### src/rtl/imem_loader.sv
// Boot-time instruction memory loader: receives a framed byte stream (length, payload,
// XOR checksum), packs little-endian words into the memory write port and stalls the core meanwhile.
//
// state    | meaning
// ---------+--------------------------------------------------------------
// S_IDLE   | no load since reset; core runs
// S_LEN_LO | waiting for length byte [7:0]
// S_LEN_HI | waiting for length byte [15:8]; range-checks the length
// S_DATA   | receiving payload bytes, one word write per 4 bytes
// S_CSUM   | waiting for checksum byte
// S_DONE   | image loaded and verified; core released
// S_ERROR  | oversize length or checksum mismatch; core held
module imem_loader #(
   parameter int MEM_BYTES  = 1024,
   parameter int ADDR_WIDTH = 32
) (
   input  logic                  clk,
   input  logic                  rst,
   input  logic                  start,
   input  logic                  in_valid,
   input  logic [7:0]            in_data,
   output logic                  in_ready,
   output logic                  wr_en,
   output logic [ADDR_WIDTH-1:0] wr_addr,
   output logic [31:0]           wr_data,
   output logic                  cpu_stall,
   output logic                  done,
   output logic                  error
);

   typedef enum logic [2:0] {
      S_IDLE,
      S_LEN_LO,
      S_LEN_HI,
      S_DATA,
      S_CSUM,
      S_DONE,
      S_ERROR
   } state_t;

   localparam logic [31:0] MAX_LEN = MEM_BYTES;

   state_t      state;
   state_t      state_nxt;
   logic [7:0]  len_lo;
   logic [15:0] remain;
   logic [15:0] count;
   logic [7:0]  csum;
   logic [31:0] word_buf;

   logic        xfer;
   logic [15:0] len_full;
   logic        len_zero;
   logic        len_too_big;
   logic        last_byte;
   logic [1:0]  lane;
   logic [31:0] word_nxt;

   assign in_ready  = (state == S_LEN_LO) || (state == S_LEN_HI) ||
                      (state == S_DATA)   || (state == S_CSUM);
   assign cpu_stall = in_ready || (state == S_ERROR);
   assign done      = (state == S_DONE);
   assign error     = (state == S_ERROR);

   assign xfer        = in_valid && in_ready;
   assign len_full    = {in_data, len_lo};
   assign len_zero    = (len_full == 16'd0);
   assign len_too_big = ({16'd0, len_full} > MAX_LEN);
   // remain is a down-counter loaded with the length; terminal count 1 marks the final byte
   assign last_byte   = (remain == 16'd1);
   assign lane        = count[1:0];
   assign word_nxt    = word_buf | ({24'd0, in_data} << {lane, 3'b000});

   always_ff @(posedge clk) begin
      if (rst) begin
         state <= S_IDLE;
      end else begin
         state <= state_nxt;
      end
   end

   always_comb begin
      state_nxt = state;
      case (state)
         S_IDLE, S_DONE, S_ERROR: begin
            if (start) state_nxt = S_LEN_LO;
         end
         S_LEN_LO: begin
            if (xfer) state_nxt = S_LEN_HI;
         end
         S_LEN_HI: begin
            if (xfer) begin
               if (len_zero)         state_nxt = S_CSUM;
               else if (len_too_big) state_nxt = S_ERROR;
               else                  state_nxt = S_DATA;
            end
         end
         S_DATA: begin
            if (xfer && last_byte) state_nxt = S_CSUM;
         end
         S_CSUM: begin
            if (xfer) state_nxt = (in_data == csum) ? S_DONE : S_ERROR;
         end
         default: state_nxt = S_IDLE;
      endcase
   end

   always_ff @(posedge clk) begin
      if (rst) begin
         len_lo   <= 8'd0;
         remain   <= 16'd0;
         count    <= 16'd0;
         csum     <= 8'd0;
         word_buf <= 32'd0;
         wr_en    <= 1'b0;
         wr_addr  <= '0;
         wr_data  <= 32'd0;
      end else begin
         wr_en <= 1'b0;
         case (state)
            S_IDLE, S_DONE, S_ERROR: begin
               if (start) begin
                  count    <= 16'd0;
                  csum     <= 8'd0;
                  word_buf <= 32'd0;
               end
            end
            S_LEN_LO: begin
               if (xfer) len_lo <= in_data;
            end
            S_LEN_HI: begin
               if (xfer) remain <= len_full;
            end
            S_DATA: begin
               if (xfer) begin
                  csum   <= csum ^ in_data;
                  count  <= count + 16'd1;
                  remain <= remain - 16'd1;
                  // Emitting clears the buffer, so a short final word is zero-padded
                  if (lane == 2'd3 || last_byte) begin
                     wr_en    <= 1'b1;
                     wr_addr  <= ADDR_WIDTH'({count[15:2], 2'b00});
                     wr_data  <= word_nxt;
                     word_buf <= 32'd0;
                  end else begin
                     word_buf <= word_nxt;
                  end
               end
            end
            default: ;
         endcase
      end
   end

endmodule

### config.mk
export PLATFORM = asap7
export DESIGN_NAME = imem_loader
export DESIGN_NICKNAME = d
export VERILOG_FILES = /design/src/rtl/imem_loader.sv
export SDC_FILE = /design/constraint.sdc
export NUM_CORES = 1
export LEC_CHECK = 0
export ABC_AREA = 0
export BUFFER_PORTS_ARGS = -buffer_cell BUFx2_ASAP7_75t_R
export CAP_MARGIN = 30
export CORE_ASPECT_RATIO = 1.75
export CORE_UTILIZATION = 45
export CORNER = BC
export DETAILED_ROUTE_END_ITERATION = 16
export GPL_TIMING_DRIVEN = 1
export PLACE_DENSITY = 0.72
export SLEW_MARGIN = 20
export SYNTH_ARGS = -nofsm -noshare
export SYNTH_HDL_FRONTEND = slang
export SYNTH_SLANG_ARGS = --single-unit
export TNS_END_PERCENT = 5
### constraint.sdc
# times in ps, capacitances in fF
create_clock -name clk -period 400 [get_ports clk]
set_clock_uncertainty 5 [all_clocks]
set_input_delay 100 -clock clk [delete_from_list [all_inputs] [get_ports clk]]
set_output_delay 100 -clock clk [all_outputs]
set_load 3 [all_outputs]
# After elaboration in Yosys (flattened, before gate mapping)
# Index checks and enable logic that the tools add are counted.
dict set report classes {
  addsub 2
  n_lt_le_gt_ge 1
  n_eq_ne 15
  shift 1
  mux 23
  n_bitwise 4
  n_reduce_logical 18
}
# op count
set op_table {}
lappend op_table {{$mux W32} 3}
lappend op_table {{$mux W16} 4}
lappend op_table {{$pmux W16 S2} 2}
lappend op_table {{$pmux W32 S2} 1}
lappend op_table {{$or A32 B32 Y32} 1}
lappend op_table {{$shl A8 B5 Y32} 1}
lappend op_table {{$mux W3} 7}
lappend op_table {{$add A16 B1 Y16 const B} 1}
lappend op_table {{$eq A16 B1 Y1 const B} 1}
lappend op_table {{$gt A16 B11 Y1 const B} 1}
lappend op_table {{$logic_not A16 Y1} 1}
lappend op_table {{$mux W8} 2}
lappend op_table {{$pmux W8 S2} 1}
lappend op_table {{$sub A16 B1 Y16 const B} 1}
lappend op_table {{$pmux W3 S5} 1}
lappend op_table {{$ne A2 B2 Y1 const B} 5}
lappend op_table {{$eq A3 B3 Y1 const B} 3}
lappend op_table {{$reduce_and A3 Y1} 3}
lappend op_table {{$eq A8 B8 Y1} 1}
lappend op_table {{$xor A8 B8 Y8} 1}
lappend op_table {{$eq A3 B2 Y1 const B} 2}
lappend op_table {{$reduce_or A3 Y1} 2}
lappend op_table {{$logic_or A1 B1 Y1} 5}
lappend op_table {{$reduce_and A5 Y1} 1}
lappend op_table {{other kinds (10)} 13}
dict set report word_totals {
  reg_bits 130
  out_inout_bits 69
  wordCells 73
}

# Logic depth before layout (Yosys ltp)
# Gate-level depths: netlist (run 1).
dict set report depth {
  word_depth 8
  ltp_mapped 8
  ltp_nobuf 6
}

# Worst setup path after synthesis (run 1)
# Ideal clock, no wire load.
dict set report synth_path {
  kind {input-to-reg}
  startpoint {input in_valid}
  endpoint {register wr_addr[10]}
  arrival_time_ps 253.7
  required_ps 379.8
  setup_slack_ps 126.1
  stages 7
  cell_sequence {BUFx2 AND3x1 AND2x2 OA21x2 BUFx2 BUFx3 OA211x2}
}
dict set report synth_between {
  elab_chain_len 2
}
# element line_no
set synth_lines {}
lappend synth_lines {{start: declaration} 20} ;# input logic in_valid,
lappend synth_lines {{$logic_and A1 B1 Y1} 65} ;# assign xfer = in_valid && in_ready;
lappend synth_lines {{$reduce_and A3 Y1 (no line)} -}
lappend synth_lines {{end signal: assignment} 142} ;# wr_addr <= ADDR_WIDTH'({count[15:2], 2'b00});
lappend synth_lines {{end: declaration} 24} ;# output logic [ADDR_WIDTH-1:0] wr_addr,
# Every way passes these cells.
# A chain may end at the register's enable or synchronous reset.

# Worst setup path after layout (run 1)
dict set report layout_path {
  startpoint {register state[0]}
  endpoint {output cpu_stall}
}
dict set report layout_between {
  elab_chain_len 5
}
# element line_no
set layout_lines {}
lappend layout_lines {{start: declaration} 43} ;# state_t state;
lappend layout_lines {{start signal: assignment} 78} ;# state <= state_nxt;
lappend layout_lines {{$eq A3 B1 Y1 or $eq A3 B2 Y1 (tied branches)} 59} ;# assign in_ready = (state == S_LEN_LO) || (state == S_LEN_HI) ||
lappend layout_lines {{$logic_or A1 B1 Y1 (2 in series)} 59}
lappend layout_lines {{$logic_or A1 B1 Y1} 60} ;# (state == S_DATA) || (state == S_CSUM);
lappend layout_lines {{$logic_or A1 B1 Y1 (*)} 61} ;# assign cpu_stall = in_ready || (state == S_ERROR);
lappend layout_lines {{end: declaration} 26} ;# output logic cpu_stall,
# Every way passes the cells marked *; elsewhere a longest branch is shown, timed or not.

==> qor.yml, run 1 <==
drc_errors: 0
relSlewSlack_pct: 50.9
synth-seq-cells: 130
tns_ps: 0
core_um2: 200
critPathSlowestCell: "DFFHQNx1"
overflow: 0
syn2layout_area_growth_pct: 12.1
gp_congestion: 0.557
cts_sinks: 130
synth_top_area_share_pct: 41.5
reg2reg_slack_ps: 64
clk_latency_ps: 62
antenna_cells: 0
die_area_um2: 266
critPathBufInv: 1
ctsHoldBuffers: 0
start_kind: "flip-flop"
grt.total_usage_pct: 8.21
required_ps: 295
ys_types: 35
synth_flop_cell: "DFFHQNx1"
end_kind: "output pin"
final_common_cell: "DFFHQNx1"
initialDrtViolationCount: 231
grt_pass1_wl_um: 2850
drt-vias-per-instance: 6.94
wirelength_um: 1800
io_buffer_count: 62
synth_top_area_cell: "DFFHQNx1"
syn_area_per_cell_um2: 0.133
ant_nets: 0
h-tree-depth: 4
period_share_pct: 90.8
drv_slew: 0
powerDensity_mw_per_mm2: 15600
first_global_vias: 5889
yosysSeqAreaShare_pct: 41.5
drv_cap: 0
start_util_pct: 45.7
die_y_um: 20.9
multiInputGateArea_um2: 44.8
yosys_warnings: 1
min_period_ps: 363
dr.pass1.iters: 4
fmax_mhz: 2750
tightest_slew_ps: 157
vias: 6084
cts_setup_buffers: 0
fillers: 1026
die_w_um: 12.8
status: "finished, final reports clean"
hpwlAfterDp_um: 1270
ir_drop_v: 0.00551
clockRootBuffer: "BUFx4"
leakagePower_nw: 62.7
synth_area_um2: 91.4
nets: 738
final_cell_mix: "DFFHQNx1, INVx1, BUFx2, OA211x2, NAND2x1"
core.rowCount: 69
post-route-util_pct: 51.2
cts_buffer_depth: 2
cts_tree: "built"
pin_count: 81
final_hold_viol_count: 0
clk_pin_slew_ps: 12
drive_gt1_share_pct: 30.4
synthTopCellsByArea: "DFFHQNx1, OA211x2, AOI211x1, NAND2x1, BUFx2"
critPathMaxFanout: 21
cpPeakStageDelay_ps: 82
cts_buffers: 17
synth_cells: 686
grt_max_degree: 60
post_drt_wl_per_cell_um: 2.05
ctsResizeCount: 0
seqCellArea_um2: 37.9
cp_top_family: "flip-flops"
worstSetupPathType: "reg -> out"
cp_cell_sequence: "NAND2x1 > XNOR2x2 > OR2x2 > BUFx2"
min_path_type: "reg -> reg"
rsz0062_at_grt: "no"
arrival_ps: 258
setup_viol: 0
synth-async-reset-ratio_pct: 0
==> sequential cells by signal, summed over array words and instances (netlist names) <==
signal and flops:
word_buf 32, wr_data 32, count 16, remain 16
wr_addr 14, csum 8, len_lo 8, state 3
wr_en 1
==> worst reg2reg max path, delay by kind of cell, from the launching register on <==
family	cells	stage delay, ps
buffers and inverters	1	50
flip-flops	1	87
AO/OA/AOI/OAI	3	145
AND/OR/NAND/NOR	1	34
==> path summary, 6_finish.rpt <==
path / from / cells past startpoint / end
worst min-delay path: word_buf[6]$_SDFFE_PP0P_ / 1 / word_buf[6]$_SDFFE_PP0P_
worst max register to register: state[0]$_SDFFE_PP0P_ / 5 / wr_data[4]$_SDFFE_PP0P_
worst min register to register: word_buf[6]$_SDFFE_PP0P_ / 1 / word_buf[6]$_SDFFE_PP0P_
worst max-delay path: state[0]$_SDFFE_PP0P_ / 4 / cpu_stall
==> metal layers <==
layer	global-route usage (%)	wire length (um)	up-vias
M3	18.8	990	293
M7	0	0	-
M4	2.26	124	77
M5	3.02	69	0
M2	15.4	613	3278
M1	-	-	2436
M6	0	0	0
==> synthesized netlist by cell type (all sizes together) (2+ instances only) <==
master,instances
DFFHQN,130
INV,84
BUF,66
OA211,59
NAND2,50
OR3,36
AOI211,35
AOI21,30
AND2,26
AO21,26
AND3,24
NOR2,20
OA21,16
OAI22,12
AND4,9
OR4,9
AO32,8
XNOR2,8
OAI21,7
XOR2,7
OR2,6
AND5,5
AO221,4
AOI221,2
AOI22,2
OR5,2
==> logic make-up (layout without fill, tap and decap cells) <==
kind of cell,Yosys count,in the layout,share of synthesized area (%)
flip-flops,130,130,41.5
AO/OA/AOI/OAI,202,202,27.7
other,1,18,0.0478
AND/OR/NAND/NOR,188,188,18.7
buffers and inverters,150,186,9.45
XOR/XNOR,15,15,2.65
==> power breakdown <==
| part | switching, mW | total (mW) | internal [mW] |
|---|---|---|---|
| Clock | 0.217 | 0.596 | 0.379 |
| Sequential | 0.0405 | 0.585 | 0.544 |
| Combinational | 0.243 | 0.420 | 0.178 |
==> final cells by class <==
type                            count  share of cell area [%]
Timing Repair Buffer               70                    5.09
Tap cell                          138                    3.92
Tie cell                           18                   0.768
Inverter                           84                    3.58
Clock inverter                      7                   0.825
Sequential cell                   130                    37.0
Multi-Input combinational cell    405                    43.7
Clock buffer                       25                    5.12
==> per-stage QoR <==
step	setup WS, ps	cells	cell area, um2	total power [mW]	hold slack, ps
3_3_place_gp	85.6	845	96.5	1.01	30.3
5_1_grt	28.1	877	103	1.64	31.4
6_report	36.8	877	103	1.60	30.8
4_1_cts	38.6	877	103	1.60	30.9
3_5_place_dp	80.1	845	96.5	1.02	30.6
2_1_floorplan	126	703	92.2	0.981	29.5
Note: power is estimated with default switching activity, not from simulation.
==> inputs of run 2 (changes only) <==
--- a/config.mk
+++ b/config.mk
@@ -9,8 +9,10 @@
 export BUFFER_PORTS_ARGS = -buffer_cell BUFx2_ASAP7_75t_R
 export CAP_MARGIN = 30
 export CORE_ASPECT_RATIO = 1.75
+export CORE_MARGIN = 1.2
 export CORE_UTILIZATION = 45
 export CORNER = BC
+export CTS_BUF_LIST = BUFx8_ASAP7_75t_R
 export DETAILED_ROUTE_END_ITERATION = 16
 export GPL_TIMING_DRIVEN = 1
 export PLACE_DENSITY = 0.72
==> run 2 against run 1 <==
Effect of this change: combinational power barely moved; via count rose by 0.64%; die area rose by 5.1%; cell area fell by 0.28%; total power fell by 9.0%; sequential power barely moved; maximum frequency rose by 3.2%; register-to-register slack got worse by 5 ps; sequential share of layout area rose by 0.11 points; non-clock buffer count did not move; critical endpoint unchanged.
==> qor.yml, run 2 (synthesis results as in run 1) <==
fillers: 1009
fin_cells: 877
post_drt_wl_per_cell_um: 2.09
clkPwrFrac_pct: 31.2
setup_viol: 0
gp_congestion: 0.559
min_path_type: "reg -> reg"
grt.total_usage_pct: 8.03
start_util_pct: 45.9
placedInstanceArea_um2: 96.5
clk_latency_ps: 49
dr.pass1.iters: 4
required_ps: 295
cts_tree: "built"
syn2layout_area_growth_pct: 11.8
antenna_cells: 0
dp.cells: 845
drv_slew: 0
leakagePower_nw: 61.1
overflow: 0
grt_max_degree: 60
ctsHoldBuffers: 0
wl_m4_um: 141
final_cell_mix: "DFFHQNx1, INVx1, BUFx2, OA211x2, NAND2x1"
grt_pass1_wl_um: 2970
vias: 6123
power_frac_seq_pct: 40.1
pin_count: 81
drive_gt1_share_pct: 30.3
die_area_um2: 280
grt_use_m3_pct: 18.1
final_hold_viol_count: 0
drt-m2-wl_um: 639
relSlewSlack_pct: 45.3
top_regs: "word_buf (32), wr_data (32)"
m2_usage_pct: 15.9
wirelength_um: 1830
first_global_vias: 5968
status: "finished, final reports clean"
tightest_slew_ps: 175
combPwrFrac_pct: 28.8
finalInstanceArea_um2: 102
p_sw_share_pct: 35.3
io_buffer_count: 62
h-tree-depth: 4
clockRootBuffer: "BUFx8"
drt-vias-per-instance: 6.98
multiInputGateArea_um2: 44.8
die_w_um: 13.2
hpwlAfterDp_um: 1300
seqCellArea_um2: 37.9
final_common_cell: "DFFHQNx1"
start_kind: "flip-flop"
ctsResizeCount: 0
intPower_uw: 942
rsz0062_at_grt: "no"
p_sw_uw: 514
worstSetupPathType: "reg -> out"
period_share_pct: 87.9
critPathMaxFanout: 21
ant_nets: 0
core.rowCount: 69
tns_ps: 0
nets: 738
cts_setup_buffers: 0
routed-wl-m3_um: 996
grt_use_m4_pct: 2.24
drv_cap: 0
end_kind: "output pin"
arrival_ps: 247
busiest_layer: "M3"
core_um2: 199
clk_pin_slew_ps: 14
powerDensity_mw_per_mm2: 14200
drc_errors: 0
cts_sinks: 130
fmax_mhz: 2840
min_period_ps: 352
post-route-util_pct: 51.3
ir_drop_v: 0.00425
cts_buffer_depth: 2
die_y_um: 21.3
cts_buffers: 17
initialDrtViolationCount: 237
run 2: power groups by stage:
stage | combinational (mW) | sequential [mW] | clock (mW)
floorplan | 0.399 | 0.582 | 0
global placement | 0.411 | 0.599 | 0
detailed placement | 0.416 | 0.600 | 0
CTS | 0.418 | 0.584 | 0.458
global route | 0.436 | 0.586 | 0.474
finish | 0.419 | 0.584 | 0.454
run 2: worst max-delay path, stage by stage, from the launching register on:
cell and delay [ps]:
DFFHQNx1 82, NAND2x1 48, XNOR2x2 32, OR2x2 16, BUFx2 16
run 2: path summary, 6_finish.rpt:
kind / start / to / slack, ps / cells past startpoint
max reg2reg: state[0]$_SDFFE_PP0P_ / wr_data[26]$_SDFFE_PP0P_ / 59 / 5
min: word_buf[11]$_SDFFE_PP0P_ / word_buf[11]$_SDFFE_PP0P_ / 31 / 1
max: state[0]$_SDFFE_PP0P_ / cpu_stall / 48 / 4
min reg2reg: word_buf[11]$_SDFFE_PP0P_ / word_buf[11]$_SDFFE_PP0P_ / 31 / 1
run 2: final cells by class:
cell class | count | share of cell area, %
tie cells | 18 | 0.770
multi-input cells | 405 | 43.9
inverters | 84 | 3.59
repair buffers | 70 | 5.16
clock inverters | 15 | 2.71
well taps | 138 | 3.93
flip-flops and latches | 130 | 37.1
clock buffers | 17 | 2.91
run 2: layer usage:
metal	share of wire, %	vias up
M3	54	347
M5	3.1	2
M4	7.7	61
M1	-	2436
M6	0	0
M7	0	-
M2	35	3277
run 2: metrics by stage:
step                power (mW)  setup WS [ps]  hold WS (ps)
finish                    1.46           48.2          30.7
CTS                       1.46           49.4          31.0
global placement          1.01           82.5          30.2
floorplan                0.981            126          29.5
detailed placement        1.02           80.4          30.8
global route              1.50           41.9          31.7
==> inputs of run 3 (changes only) <==
--- a/config.mk
+++ b/config.mk
@@ -6,7 +6,6 @@
 export NUM_CORES = 1
 export LEC_CHECK = 0
 export ABC_AREA = 0
-export BUFFER_PORTS_ARGS = -buffer_cell BUFx2_ASAP7_75t_R
 export CAP_MARGIN = 30
 export CORE_ASPECT_RATIO = 1.75
 export CORE_MARGIN = 1.2
@@ -14,8 +13,9 @@
 export CORNER = BC
 export CTS_BUF_LIST = BUFx8_ASAP7_75t_R
 export DETAILED_ROUTE_END_ITERATION = 16
+export DONT_BUFFER_PORTS = 1
 export GPL_TIMING_DRIVEN = 1
-export PLACE_DENSITY = 0.72
+export PLACE_DENSITY = 0.68
 export SLEW_MARGIN = 20
 export SYNTH_ARGS = -nofsm -noshare
 export SYNTH_HDL_FRONTEND = slang
==> run 3 against run 2 <==
Effect of this change: critical path depth fell by 1; first-iteration DRC count fell by 24%; cell area fell by 4.9%; flip-flop and latch count did not move; worst hold slack improved by 0.12 ps; via count fell by 3.3%; total power fell by 1.8%; largest cell class unchanged; setup slack improved by 4.4 ps; sequential power barely moved; cell count fell by 7.0%; global-route usage fell by 0.081 points; wire length fell by 0.55%.
==> qor.yml, run 3 (synthesis results as in run 1) <==
status: "finished, final reports clean"
routed-wl-m3_um: 1000
finalInstanceArea_um2: 97.3
ant_nets: 0
grt.total_usage_pct: 7.95
hpwlAfterDp_um: 1320
die_area_um2: 280
hold_end: "word_buf[23]$_SDFFE_PP0P_"
die_w_um: 13.2
rr_startpoint: "state[0]$_SDFFE_PP0P_"
relSlewSlack_pct: 60.6
ir_drop_v: 0.00478
leakagePower_nw: 57.7
r2r_cells: 6
cts_sinks: 130
vias: 5921
fmax_mhz: 2880
pin_count: 81
p_sw_share_pct: 34.4
drc_errors: 0
arrival_ps: 242
core.rowCount: 69
clkPwrFrac_pct: 31.2
ctsHoldBuffers: 0
cts_setup_buffers: 0
clk_pin_slew_ps: 14
final_common_cell: "DFFHQNx1"
setup_viol: 0
end_kind: "output pin"
cts_buffers: 17
io_buffer_count: 0
drv_cap: 0
rsz0062_at_grt: "no"
critPathMaxFanout: 21
highest-signal-layer: "M5"
powerDensity_mw_per_mm2: 14700
drv_slew: 0
core_um2: 199
initialDrtViolationCount: 179
min_period_ps: 347
period_share_pct: 86.8
min_path_type: "reg -> reg"
wl_m4_um: 147
required_ps: 295
tns_ps: 0
reg2reg_slack_ps: 90
wirelength_um: 1820
gp_congestion: 0.527
worstSetupPathType: "reg -> out"
clockRootBuffer: "BUFx8"
nets: 677
die_y_um: 21.3
drt-vias-per-instance: 7.26
start_util_pct: 45.9
r2r_end: "wr_addr[11]$_SDFFE_PP0P_"
top_regs: "word_buf (32), wr_data (32)"
ctsResizeCount: 0
combPwrFrac_pct: 27.9
drt-m2-wl_um: 621
min_from: "word_buf[23]$_SDFFE_PP0P_"
h-tree-depth: 4
final_cell_mix: "DFFHQNx1, INVx1, OA211x2, NAND2x1, OR3x1"
final_hold_viol_count: 0
clk_latency_ps: 48
antenna_cells: 0
intPower_uw: 939
p_sw_uw: 492
cts_buffer_depth: 2
start_kind: "flip-flop"
syn2layout_area_growth_pct: 6.38
hold_path_depth: 1
first_global_vias: 5643
placedInstanceArea_um2: 92.2
post_drt_wl_per_cell_um: 2.23
overflow: 0
cts_tree: "built"
grt_max_degree: 49
power_frac_seq_pct: 40.9
drive_gt1_share_pct: 24.2
tightest_slew_ps: 126
grt_pass1_wl_um: 2880
dr.pass1.iters: 3
[run 3: worst max-delay path by stage]
stage / from / to / slack [ps] / depth (start not counted)
after global routing: state[0]$_SDFFE_PP0P_ / cpu_stall / 46 / 3
after global placement: state[0]$_SDFFE_PP0P_ / wr_addr[15]$_SDFFE_PP0P_ / 89 / 4
after detailed placement: state[0]$_SDFFE_PP0P_ / wr_addr[11]$_SDFFE_PP0P_ / 94 / 6
final: state[0]$_SDFFE_PP0P_ / cpu_stall / 53 / 3
after floorplan: in_valid / wr_addr[10]$_SDFFE_PP0P_ / 126 / 7
after CTS: state[0]$_SDFFE_PP0P_ / cpu_stall / 54 / 3
[run 3: final cells by class]
| type | count | area [um2] |
|---|---|---|
| Fill cell | 1022 | 102 |
| Clock buffer | 18 | 3.15 |
| Timing Repair Buffer | 9 | 0.991 |
| Clock inverter | 14 | 1.90 |
| Tap cell | 138 | 4.02 |
| Sequential cell | 130 | 37.9 |
| Tie cell | 18 | 0.787 |
| Inverter | 84 | 3.67 |
| Multi-Input combinational cell | 405 | 44.8 |
[run 3: worst max-delay path: stages, from the launching register on]
cell and delay [ps]:
DFFHQNx1 82, NAND2x1 49, XNOR2x2 36, OR2x2 23
[run 3: through the flow]
step / hold slack (ps) / total power, mW / setup slack, ps / util [%] / std cells
floorplan: 29.5 / 0.981 / 126 / - / 703
global placement: 30.3 / 0.991 / 89.2 / 46.1 / 782
detailed placement: 30.7 / 0.996 / 94.0 / 46.3 / 784
CTS: 31.0 / 1.43 / 53.9 / 48.8 / 816
global route: 31.5 / 1.47 / 45.6 / 48.8 / 816
finish: 30.8 / 1.43 / 52.6 / 48.8 / 816
[run 3: power groups by stage]
stage | registers, mW | clock network [mW] | logic, mW
floorplan | 0.582 | 0 | 0.399
global placement | 0.599 | 0 | 0.391
detailed placement | 0.600 | 0 | 0.396
CTS | 0.584 | 0.448 | 0.397
global route | 0.586 | 0.467 | 0.416
finish | 0.585 | 0.446 | 0.399
[run 3: per-layer routing]
layer,up-vias,GRT usage (%)
M6,0,0
M4,56,2.75
M5,0,2.36
M3,323,18.2
M7,-,0
M1,2314,-
M2,3228,14.9
